`src/rtl/alu_share_ctrl.sv`:
```
// alu_share_ctrl: round-robin controller that shares one combinational alu
// between two requesters. Each accepted op is driven into the alu from
// registers. The alu output is captured one cycle later and returned on the
// winning requester's response channel. An architectural flag register
// tracks the flags of the last completed op, including TST.
module alu_share_ctrl #(
    parameter int W      = 16,
    parameter int OP_W   = 5,
    parameter int FLAG_W = 4
) (
    input  logic              clk,
    input  logic              rst,
    // requester 0
    input  logic              req0_valid,
    output logic              req0_ready,
    input  logic [OP_W-1:0]   req0_op,
    input  logic [W-1:0]      req0_a,
    input  logic [W-1:0]      req0_b,
    output logic              rsp0_valid,
    input  logic              rsp0_ready,
    // requester 1
    input  logic              req1_valid,
    output logic              req1_ready,
    input  logic [OP_W-1:0]   req1_op,
    input  logic [W-1:0]      req1_a,
    input  logic [W-1:0]      req1_b,
    output logic              rsp1_valid,
    input  logic              rsp1_ready,
    // shared response payload
    output logic [W-1:0]      rsp_result,
    output logic [FLAG_W-1:0] rsp_flags,
    // alu interface
    output logic [OP_W-1:0]   alu_op,
    output logic [W-1:0]      alu_a,
    output logic [W-1:0]      alu_b,
    input  logic [W-1:0]      alu_result,
    input  logic [FLAG_W-1:0] alu_flags,
    // status
    output logic [FLAG_W-1:0] flags_q,
    output logic              busy
);

    typedef enum logic [1:0] {
        S_IDLE = 2'd0,
        S_EXEC = 2'd1,
        S_RESP = 2'd2
    } state_t;

    state_t              state_q, state_d;
    logic                prio_q, prio_d;
    logic                gnt_q, gnt_d;
    logic [OP_W-1:0]     alu_op_q, alu_op_d;
    logic [W-1:0]        alu_a_q, alu_a_d;
    logic [W-1:0]        alu_b_q, alu_b_d;
    logic [W-1:0]        rsp_result_q, rsp_result_d;
    logic [FLAG_W-1:0]   rsp_flags_q, rsp_flags_d;
    logic [FLAG_W-1:0]   arch_flags_q, arch_flags_d;

    logic                any_valid_s;
    logic                win1_s;
    logic                rsp_taken_s;

    // Arbitration: requester 1 wins when it is the only one valid, or when both are valid and it holds priority.
    always_comb begin
        any_valid_s = req0_valid | req1_valid;
        win1_s      = req1_valid & (~req0_valid | prio_q);
        rsp_taken_s = gnt_q ? rsp1_ready : rsp0_ready;
    end

    // State, priority and datapath registers; async reset discards any in-flight op.
    always_ff @(posedge clk or posedge rst) begin
        if (rst) begin
            state_q      <= S_IDLE;
            prio_q       <= 1'b0;
            gnt_q        <= 1'b0;
            alu_op_q     <= {OP_W{1'b0}};
            alu_a_q      <= {W{1'b0}};
            alu_b_q      <= {W{1'b0}};
            rsp_result_q <= {W{1'b0}};
            rsp_flags_q  <= {FLAG_W{1'b0}};
            arch_flags_q <= {FLAG_W{1'b0}};
        end else begin
            state_q      <= state_d;
            prio_q       <= prio_d;
            gnt_q        <= gnt_d;
            alu_op_q     <= alu_op_d;
            alu_a_q      <= alu_a_d;
            alu_b_q      <= alu_b_d;
            rsp_result_q <= rsp_result_d;
            rsp_flags_q  <= rsp_flags_d;
            arch_flags_q <= arch_flags_d;
        end
    end

    // Next-state logic: accept in IDLE, capture in EXEC, wait for consumption in RESP.
    always_comb begin
        state_d      = state_q;
        prio_d       = prio_q;
        gnt_d        = gnt_q;
        alu_op_d     = alu_op_q;
        alu_a_d      = alu_a_q;
        alu_b_d      = alu_b_q;
        rsp_result_d = rsp_result_q;
        rsp_flags_d  = rsp_flags_q;
        arch_flags_d = arch_flags_q;
        case (state_q)
            S_IDLE: begin
                if (any_valid_s) begin
                    state_d = S_EXEC;
                    gnt_d   = win1_s;
                    if (win1_s) begin
                        alu_op_d = req1_op;
                        alu_a_d  = req1_a;
                        alu_b_d  = req1_b;
                    end else begin
                        alu_op_d = req0_op;
                        alu_a_d  = req0_a;
                        alu_b_d  = req0_b;
                    end
                end else begin
                    state_d = S_IDLE;
                end
            end
            S_EXEC: begin
                state_d      = S_RESP;
                rsp_result_d = alu_result;
                rsp_flags_d  = alu_flags;
                arch_flags_d = alu_flags;
            end
            S_RESP: begin
                if (rsp_taken_s) begin
                    state_d = S_IDLE;
                    prio_d  = ~gnt_q;
                end else begin
                    state_d = S_RESP;
                end
            end
            default: begin
                state_d = S_IDLE;
            end
        endcase
    end

    // Output decode: ready only in IDLE for the winner, rsp_valid only in RESP for the granted port.
    always_comb begin
        req0_ready = 1'b0;
        req1_ready = 1'b0;
        rsp0_valid = 1'b0;
        rsp1_valid = 1'b0;
        busy       = 1'b0;
        case (state_q)
            S_IDLE: begin
                if (!rst && any_valid_s) begin
                    req0_ready = ~win1_s;
                    req1_ready = win1_s;
                end else begin
                    req0_ready = 1'b0;
                    req1_ready = 1'b0;
                end
            end
            S_EXEC: begin
                busy = 1'b1;
            end
            S_RESP: begin
                busy       = 1'b1;
                rsp0_valid = ~gnt_q;
                rsp1_valid = gnt_q;
            end
            default: begin
                busy = 1'b0;
            end
        endcase
    end

    assign alu_op     = alu_op_q;
    assign alu_a      = alu_a_q;
    assign alu_b      = alu_b_q;
    assign rsp_result = rsp_result_q;
    assign rsp_flags  = rsp_flags_q;
    assign flags_q    = arch_flags_q;

endmodule

```
`config.mk`:
```
export PLATFORM = ihp-sg13g2
export DESIGN_NAME = alu_share_ctrl
export DESIGN_NICKNAME = d
export VERILOG_FILES = /design/src/rtl/alu_share_ctrl.sv
export SDC_FILE = /design/constraint.sdc
export NUM_CORES = 1
export LEC_CHECK = 0
export ABC_AREA = 1
export ABC_CLOCK_PERIOD_IN_PS = 4600
export BUFFER_PORTS_ARGS = -buffer_cell sg13g2_buf_4
export CAP_MARGIN = 20
export CORE_UTILIZATION = 50
export CTS_BUF_LIST = sg13g2_buf_8
export DETAILED_ROUTE_END_ITERATION = 6
export PLACE_DENSITY = 0.92
export SLEW_MARGIN = 20
export SYNTH_ARGS = -nofsm -noshare
export SYNTH_HDL_FRONTEND = slang
export SYNTH_SLANG_ARGS = --single-unit
```
`constraint.sdc`:
```
create_clock -name clk -period 4.6 [get_ports clk]
set_input_delay 0.69 -clock clk [delete_from_list [all_inputs] [get_ports clk]]
set_output_delay 0.69 -clock clk [all_outputs]
set_load 0.005 [all_outputs]
```
==> results of run 1 <==
sequential cells by signal, indices dropped and copies added (netlist names):
name and count:
alu_a 16, alu_b 16, alu_op 5, flags_q 4
gnt_q 1, prio_q 1, rsp_result 16, state_q 2
metrics by stage:
step,power (µW),setup slack [ns],cells,utilization [%]
2_1_floorplan,1570,2.03,394,-
3_3_place_gp,1990,2.71,570,71.7
3_5_place_dp,2030,2.64,570,71.7
4_1_cts,2460,2.63,590,75.4
5_1_grt,2570,2.58,590,75.4
6_report,2440,2.63,590,75.4
path summary, 6_finish.rpt:
kind | start | to | slack, ns | depth (start not counted)
min in group asynchronous | rst | state_q[0] | 0.95 | 3
setup reg to reg | state_q[0] | alu_a[0] | 3.27 | 7
setup / recovery | req0_valid | req1_ready | 2.63 | 6
max in group asynchronous | rst | alu_a[3] | 3.13 | 5
hold reg to reg | alu_b[11] | alu_b[11] | 0.29 | 2
hold / removal | alu_b[11] | alu_b[11] | 0.29 | 2
Yosys cell counts:
| library cell | n | share of area, % |
|---|---|---|
| nand3_1 | 74 | 12 |
| dfrbpq_1 | 61 | 52 |
| inv_1 | 79 | 7.4 |
| nand2b_1 | 2 | 0.31 |
| nand2_2 | 3 | 0.56 |
| o21ai_1 | 3 | 0.47 |
| mux2_1 | 20 | 6.3 |
| nor2_2 | 1 | 0.19 |
| and3_1 | 1 | 0.22 |
| nor2_1 | 5 | 0.63 |
| buf_1 | 6 | 0.75 |
| nand2_1 | 117 | 15 |
| buf_2 | 9 | 1.4 |
| inv_4 | 1 | 0.19 |
| buf_8 | 6 | 2.4 |
| inv_2 | 1 | 0.13 |
| buf_4 | 5 | 1.3 |
cells in the final DEF, fill, tap and decap left out, drive strengths merged:
cell type	netlist	final
and3	1	1
buf	26	219
dfrbpq	61	61
inv	81	84
mux2	20	20
nand2	120	120
nand2b	2	2
nand3	74	74
nor2	6	6
o21ai	3	3
critical path, delay by kind of cell:
family,cells,cell delay (ns)
simple gates,4,0.42
buf+inv,2,0.17
power groups by stage:
stage,sequential (µW),clock (µW),combinational [µW]
2_1_floorplan,1170,0,401
3_3_place_gp,1190,0,798
3_5_place_dp,1200,0,830
4_1_cts,1200,420,839
5_1_grt,1220,442,909
6_report,1200,414,828
cell type report:
cell class / instances / area [µm²]
Clock buffer: 17 / 401
Sequential cell: 61 / 2990
Clock inverter: 3 / 16.3
Timing Repair Buffer: 202 / 2660
Inverter: 81 / 448
Fill cell: 497 / 2790
Multi-Input combinational cell: 226 / 2020
cells by family after synthesis:
logic type | after synthesis | synth area share, %
AO/OA/AOI/OAI | 3 | 0.469
buffers and inverters | 107 | 13.6
flip-flops | 61 | 51.5
multiplexers | 20 | 6.26
AND/OR/NAND/NOR | 203 | 28.1
layer usage:
layer   wire [µm]  vias up  GRT usage (%)
Metal1          -     1636              -
Metal2       9070     1434           29.4
Metal3       5430      116           13.4
Metal4        748        0          0.849
Metal5          0        -              0
==> flow_summary_export.csv, run 1 <==
group,metric,value,unit
floorplan,chipWidth,143,µm
cts,ctsRootBufferMaster,"buf_8",
global_routing,antenna_found_initial,0,
routing,vias,3186,
yosys,synth-warning-count,1,
power,p_comb_share,34.0,%
sta,fin_skew,0.00346,ns
global_routing,track_usage,10.4,%
floorplan,start_util,51.2,%
power,power.internal,1840,µW
floorplan,rows,28,
cts,h-tree-depth,4,
cts,clk_pin_slew,0.03,ns
yosys,netlist_area,5800,µm²
sta,hold_viol_final,0,
yosys,seq_area_frac_synth,51.5,%
cells_and_area,diodes,0,
sta,fmax,508,MHz
sta,worst_hold_slack,0.295,ns
cts,cts_setup_buffers,0,
power,vdd_drop_max,6.57,mV
sta,setup_viol,0,
global_routing,grt_max_degree,17,
setup_path,worstPathArrival,1.28,ns
cells_and_area,drive_gt1_share,31.9,%
power,swShare,24.7,%
setup_path,crit_required,3.91,ns
floorplan,nWellTaps,0,
power,p_leak,0.254,µW
cells_and_area,area_growth,47.3,%
flow_run,drv_cap,0,
status,violations,"max-fanout violations",
setup_path,crit_fanout,8,
sta,slew_headroom,90.7,%
power,p_clk_share,17.0,%
floorplan,ioPinCount,166,
power,pwr_density_cell,286,nW/µm²
min_path,hold_class,"flop to flop",
yosys,synth_cells,394,
power,p_seq_share,49.1,%
placed_design,place_area,8120,µm²
placed_design,dp_hpwl,12900,µm
power,switchingPower,603,µW
sta,finalSetupTns,0,ns
sta,period_share,42.8,%
floorplan,fp.dieH,143,µm
routing,drt-initial-drc-count,202,
sta,drv_fanout,1,
yosys,ys_ff_latch,61,
global_routing,grt_pass1_vias,3254,
setup_path,worstSetupPathType,"input port to primary output",
cells_and_area,design_area,8540,µm²
sta,rsz0062_at_grt,"false",
routing,via_per_inst,5.40,
placed_design,io_buffers,165,
cts,cts_hold_buffers,0,
floorplan,core,11300,µm²
setup_path,slowest_stage,"nand2b_1",
yosys,ys_types,17,
cts,clock_latency,0.22,ns
sta,finalCriticalPeriod,1.97,ns
cells_and_area,layout.nets,689,
routing,drtPass1Iterations,5,
sta,finalMaxSlewViolations,0,
cts,cts.repair.resized,0,
cts,cts_buffers,17,
yosys,syn_area_per_cell,14.7,µm²
setup_path,cp-start-kind,"input port",
setup_path,cp-end-kind,"primary output",
status,status,"finished, violations left",
yosys,synth_nets,494,
floorplan,fp.dieArea,20400,µm²
sta,tightest_slew,0.233,ns
placed_design,place.gp.congestion,0.559,
routing,drc,0,
cts,ctsLongestPathBuffers,2,
cts,cts_sinks,61,
routing,drtAntennaViolNets,0,
global_routing,overflow,0,
setup_path,path_cells,"buf_4 -> nand2_2 -> nand2_2 -> nand2b_1 -> nor2_1 -> buf_4",
routing,routed_wl,15300,µm
global_routing,grt_first_pass_wirelength,23000,µm
cts,cts_tree,"done",
routing,wl_per_cell,25.8,µm
setup_path,cp_slowest_stage_delay,0.15,ns
Note: power is estimated with default switching activity, not from simulation.
==> inputs of run 2 (changes only) <==
Settings changed: ABC_CLOCK_PERIOD_IN_PS 4600 to 1880, CORE_UTILIZATION 50 to 49, PLACE_DENSITY 0.92 to 0.91.
Clock period 4.6 ns to 1.88 ns, I/O delays scaled along.
==> flow_summary_export.csv, run 2 (synthesis gave the netlist of run 1 again) <==
group,metric,value,unit
power,pwr_density_cell,696,nW/µm²
global_routing,track_usage,10.1,%
routing,via_per_inst,5.39,
floorplan,nWellTaps,0,
power,p_seq_share,49.3,%
setup_path,worstSetupPathType,"flop to primary output",
placed_design,place_area,8150,µm²
setup_path,crit_fanout,7,
min_path,min_from,"rsp0_ready",
flow_run,drv_cap,0,
cts,ctsRootBufferMaster,"buf_8",
cells_and_area,layout.nets,693,
power,p_leak,0.258,µW
cells_and_area,drive_gt1_share,31.6,%
cells_and_area,design_area,8570,µm²
floorplan,ioPinCount,166,
placed_design,io_buffers,165,
setup_path,startpoint,"state_q[0]",
routing,wl_per_cell,25.8,µm
setup_path,reg2reg_to,"alu_b[10]",
cts,cts_hold_buffers,0,
routing,wl_metal2,9070,µm
status,status,"finished, violations left",
routing,drc,0,
cts,h-tree-depth,4,
setup_path,crit_required,1.60,ns
power,p_comb_share,33.7,%
routing,dr_wl_metal3,5720,µm
min_path,hold_class,"input port to flop",
routing,drtPass1Iterations,4,
global_routing,grt_pass1_vias,3263,
sta,finalMaxSlewViolations,0,
routing,wl_metal4,549,µm
power,switchingPower,1470,µW
power,swShare,24.6,%
sta,setup_viol,0,
power,power,5960,µW
placed_design,dp_hpwl,13000,µm
cells_and_area,layout_common_cells,"165 x buf_4, 117 x nand2_1, 82 x inv_1",
power,vdd_drop_max,7.06,mV
cts,ctsLongestPathBuffers,2,
cells_and_area,fill_cells,514,
setup_path,worstPathArrival,1.09,ns
routing,routed_wl,15300,µm
sta,hold_viol_final,0,
cells_and_area,area_growth,47.8,%
global_routing,grt_first_pass_wirelength,22800,µm
sta,worst_hold_slack,0.248,ns
cts,cts_buffers,17,
cts,cts.repair.resized,0,
setup_path,cp-end-kind,"primary output",
routing,drt-initial-drc-count,170,
floorplan,fp.dieArea,20700,µm²
cells_and_area,diodes,0,
cts,clk_pin_slew,0.03,ns
sta,fin_skew,0.00295,ns
setup_path,r2r_start,"state_q[0]",
global_routing,grt_max_degree,17,
sta,tightest_slew,0.224,ns
status,violations,"max-fanout violations",
global_routing,overflow,0,
floorplan,start_util,50.5,%
floorplan,fp.dieH,144,µm
cts,clock_latency,0.22,ns
power,p_clk_share,17.0,%
sta,slew_headroom,91.1,%
min_path,hold_end,"prio_q",
floorplan,core,11500,µm²
min_path,whs_path_depth,3,
routing,drtAntennaViolNets,0,
sta,fmax,729,MHz
cells_and_area,final_common_cell,"buf_4",
sta,drv_fanout,1,
placed_design,place.gp.congestion,0.565,
setup_path,worstRegToRegCells,7,
power,power.internal,4490,µW
sta,finalCriticalPeriod,1.37,ns
setup_path,cp-start-kind,"flop",
floorplan,chipWidth,144,µm
setup_path,r2r_slack,0.59,ns
sta,rsz0062_at_grt,"false",
global_routing,antenna_found_initial,0,
sta,period_share,72.9,%
cts,cts_tree,"done",
floorplan,rows,28,
sta,finalSetupTns,0,ns
cts,cts_setup_buffers,0,
routing,vias,3202,
cts,cts_sinks,61,
[run 2: changes by cell type in the layout (fill, tap and decap cells not counted), sizes merged]
| cell | previous run | this run |
|---|---|---|
| buf | 219 | 223 |
[run 2: per-layer routing]
metal | global-route usage [%] | vias up | share of wire [%]
Metal5 | 0 | - | 0
Metal4 | 0 | 0 | 3.6
Metal3 | 13.4 | 112 | 37
Metal2 | 29.0 | 1445 | 59
Metal1 | - | 1645 | -
[run 2: worst max-delay path by stage]
| stage | endpoint |
|---|---|
| after CTS | req0_ready |
| after floorplan | req0_ready |
| final | req0_ready |
| after detailed placement | alu_a[11] |
| after global placement | alu_a[10] |
| after global routing | req0_ready |
[run 2: stage by stage]
step | cells | setup slack, ns | utilization (%)
6_report | 594 | 0.509 | 74.6
5_1_grt | 594 | 0.414 | 74.6
4_1_cts | 594 | 0.509 | 74.6
3_5_place_dp | 574 | 0.483 | 71.0
3_3_place_gp | 574 | 0.500 | 71.0
2_1_floorplan | 394 | 0.121 | -
[run 2: worst max-delay path, stage by stage (launching register included)]
cell	delay (ns)
dfrbpq_1	0.20
nand2b_1	0.11
nor2_2	0.13
buf_1	0.19
and3_1	0.15
buf_4	0.09
[run 2: final cells by class]
cell class                 count  area [µm²]  share of cell area [%]
clock buffer                  17         401                    4.68
clock inverter                 3        16.3                   0.191
inverter                      81         448                    5.23
multi-input combinational    226        2020                    23.6
sequential                    61        2990                    34.9
timing repair buffer         206        2690                    31.4
[run 2: power groups by stage]
stage,clock network [µW],logic (µW),registers (µW)
final,1020,2010,2940
after CTS,1030,2040,2940
after global placement,0,1940,2920
after detailed placement,0,2020,2950
after global routing,1080,2200,2990
after floorplan,0,980,2870
==> inputs of run 3 (changes only) <==
Settings changed: ABC_CLOCK_PERIOD_IN_PS 1880 to 1400.
Clock period 1.88 ns to 1.4 ns, I/O delays scaled along.
==> flow_summary_export.csv, run 3 (synthesis gave the netlist of run 1 again) <==
group,metric,value,unit
power,vdd_drop_max,28.8,mV
routing,wl_metal4,875,µm
setup_path,crit_required,1.19,ns
routing,via_per_inst,5.34,
cells_and_area,final_common_cell,"buf_4",
global_routing,track_usage,10.2,%
sta,hold_viol_final,0,
min_path,hold_class,"input port to flop",
routing,drtAntennaViolNets,0,
cts,cts.repair.resized,0,
cts,cts_hold_buffers,0,
power,p_seq_share,48.6,%
setup_path,cp_top_family,"simple AND/OR/NAND/NOR gates",
cells_and_area,layout.nets,705,
placed_design,dp_hpwl,12900,µm
power,p_leak,0.260,µW
power,switchingPower,2000,µW
sta,fmax,787,MHz
cts,cts_setup_buffers,0,
cts,cts_sinks,61,
cells_and_area,fill_cells,477,
routing,drc,0,
sta,rsz0062_at_grt,"false",
sta,drv_fanout,1,
power,pwr_density_cell,934,nW/µm²
routing,drt-initial-drc-count,182,
setup_path,path_cells,"nand2b_1 -> nor2_2 -> buf_1 -> and3_1 -> buf_4",
power,p_comb_share,34.5,%
setup_path,worstPathArrival,1.06,ns
routing,routed_wl,15400,µm
routing,vias,3234,
power,p_clk_share,16.9,%
global_routing,grt_first_pass_wirelength,23400,µm
sta,fin_skew,0.00275,ns
global_routing,grt_busiest_layer,"Metal2",
sta,tightest_slew,0.229,ns
setup_path,cp-start-kind,"flop",
power,swShare,24.7,%
cts,h-tree-depth,4,
global_routing,grt_use_metal3,13.9,%
placed_design,io_buffers,165,
sta,period_share,90.7,%
sta,finalSetupTns,0,ns
sta,finalMaxSlewViolations,0,
floorplan,start_util,50.5,%
floorplan,core,11500,µm²
cts,ctsRootBufferMaster,"buf_8",
cells_and_area,drive_gt1_share,31.8,%
cells_and_area,post-route-util,75.5,%
sta,worst_hold_slack,0.173,ns
setup_path,cp_slowest_stage_delay,0.19,ns
setup_path,crit_fanout,7,
sta,finalCriticalPeriod,1.27,ns
routing,dr_wl_metal3,5870,µm
placed_design,numPlacedInstances,586,
routing,drtPass1Iterations,4,
sta,setup_viol,0,
setup_path,cp-end-kind,"primary output",
floorplan,chipWidth,144,µm
cells_and_area,layout.cells.non_filler,606,
setup_path,cp.buffers_inverters,2,
power,power.internal,6090,µW
floorplan,fp.dieH,144,µm
floorplan,ioPinCount,166,
placed_design,place.gp.congestion,0.574,
global_routing,antenna_found_initial,0,
global_routing,grt_max_degree,17,
floorplan,nWellTaps,0,
setup_path,worstSetupPathType,"flop to primary output",
routing,wl_metal2,8670,µm
cts,cts_buffers,17,
cells_and_area,diodes,0,
routing,wl_per_cell,25.4,µm
global_routing,grtUsagemetal4,0.430,%
floorplan,fp.dieArea,20700,µm²
placed_design,pre_cts_slack,0.172,ns
floorplan,rows,28,
cts,clk_pin_slew,0.03,ns
status,status,"finished, violations left",
global_routing,grtUsagemetal2,28.3,%
global_routing,grt_pass1_vias,3292,
cells_and_area,layout_common_cells,"165 x buf_4, 117 x nand2_1, 81 x inv_1",
setup_path,slowest_stage,"dfrbpq_1",
sta,setup_slack,0.130,ns
flow_run,drv_cap,0,
status,violations,"max-fanout violations",
cts,cts_tree,"done",
cts,ctsLongestPathBuffers,2,
global_routing,overflow,0,
cts,clock_latency,0.22,ns
cells_and_area,area_growth,49.5,%
sta,slew_headroom,90.9,%
[run 3: worst paths after layout]
path | startpoint | endpoint | slack [ns] | cells after the start
min | rsp0_ready | prio_q | 0.17 | 3
min reg2reg | alu_b[13] | alu_b[13] | 0.29 | 2
max reg2reg | state_q[0] | alu_op[4] | 0.22 | 8
min in group asynchronous | rst | rsp_result[9] | 0.34 | 3
max | state_q[0] | req0_ready | 0.13 | 5
max in group asynchronous | rst | alu_a[4] | 0.70 | 4
[run 3: cell type report]
type                       instances  area (µm²)  area share, %
clock buffer                      17         401           4.63
sequential                        61        2990           34.5
inverter                          81         450           5.19
timing repair buffer             218        2790           32.2
clock inverter                     3        16.3          0.188
multi-input combinational        226        2020           23.3
[run 3: through the flow]
step | cell area, µm² | power (µW)
floorplan | 5800 | 5160
global placement | 8230 | 6590
finish | 8660 | 8090
CTS | 8660 | 8150
detailed placement | 8250 | 6730
global route | 8660 | 8520
[run 3: worst reg2reg max path: cells and delay by family (launching register included)]
family	cells	stage delay [ns]
flops	1	0.19
buf+inv	4	0.51
simple gates	4	0.37
[run 3: layer usage]
metal	part of all wire, %	up-vias
Metal1	-	1668
Metal4	5.7	0
Metal2	56	1425
Metal5	0	-
Metal3	38	141
[run 3: power groups by stage]
stage                     clock (µW)  sequential (µW)  combinational [µW]
final                           1370             3930                2790
after global routing            1470             4010                3040
after CTS                       1390             3940                2820
after detailed placement           0             3950                2790
after global placement             0             3910                2680
after floorplan                    0             3850                1320
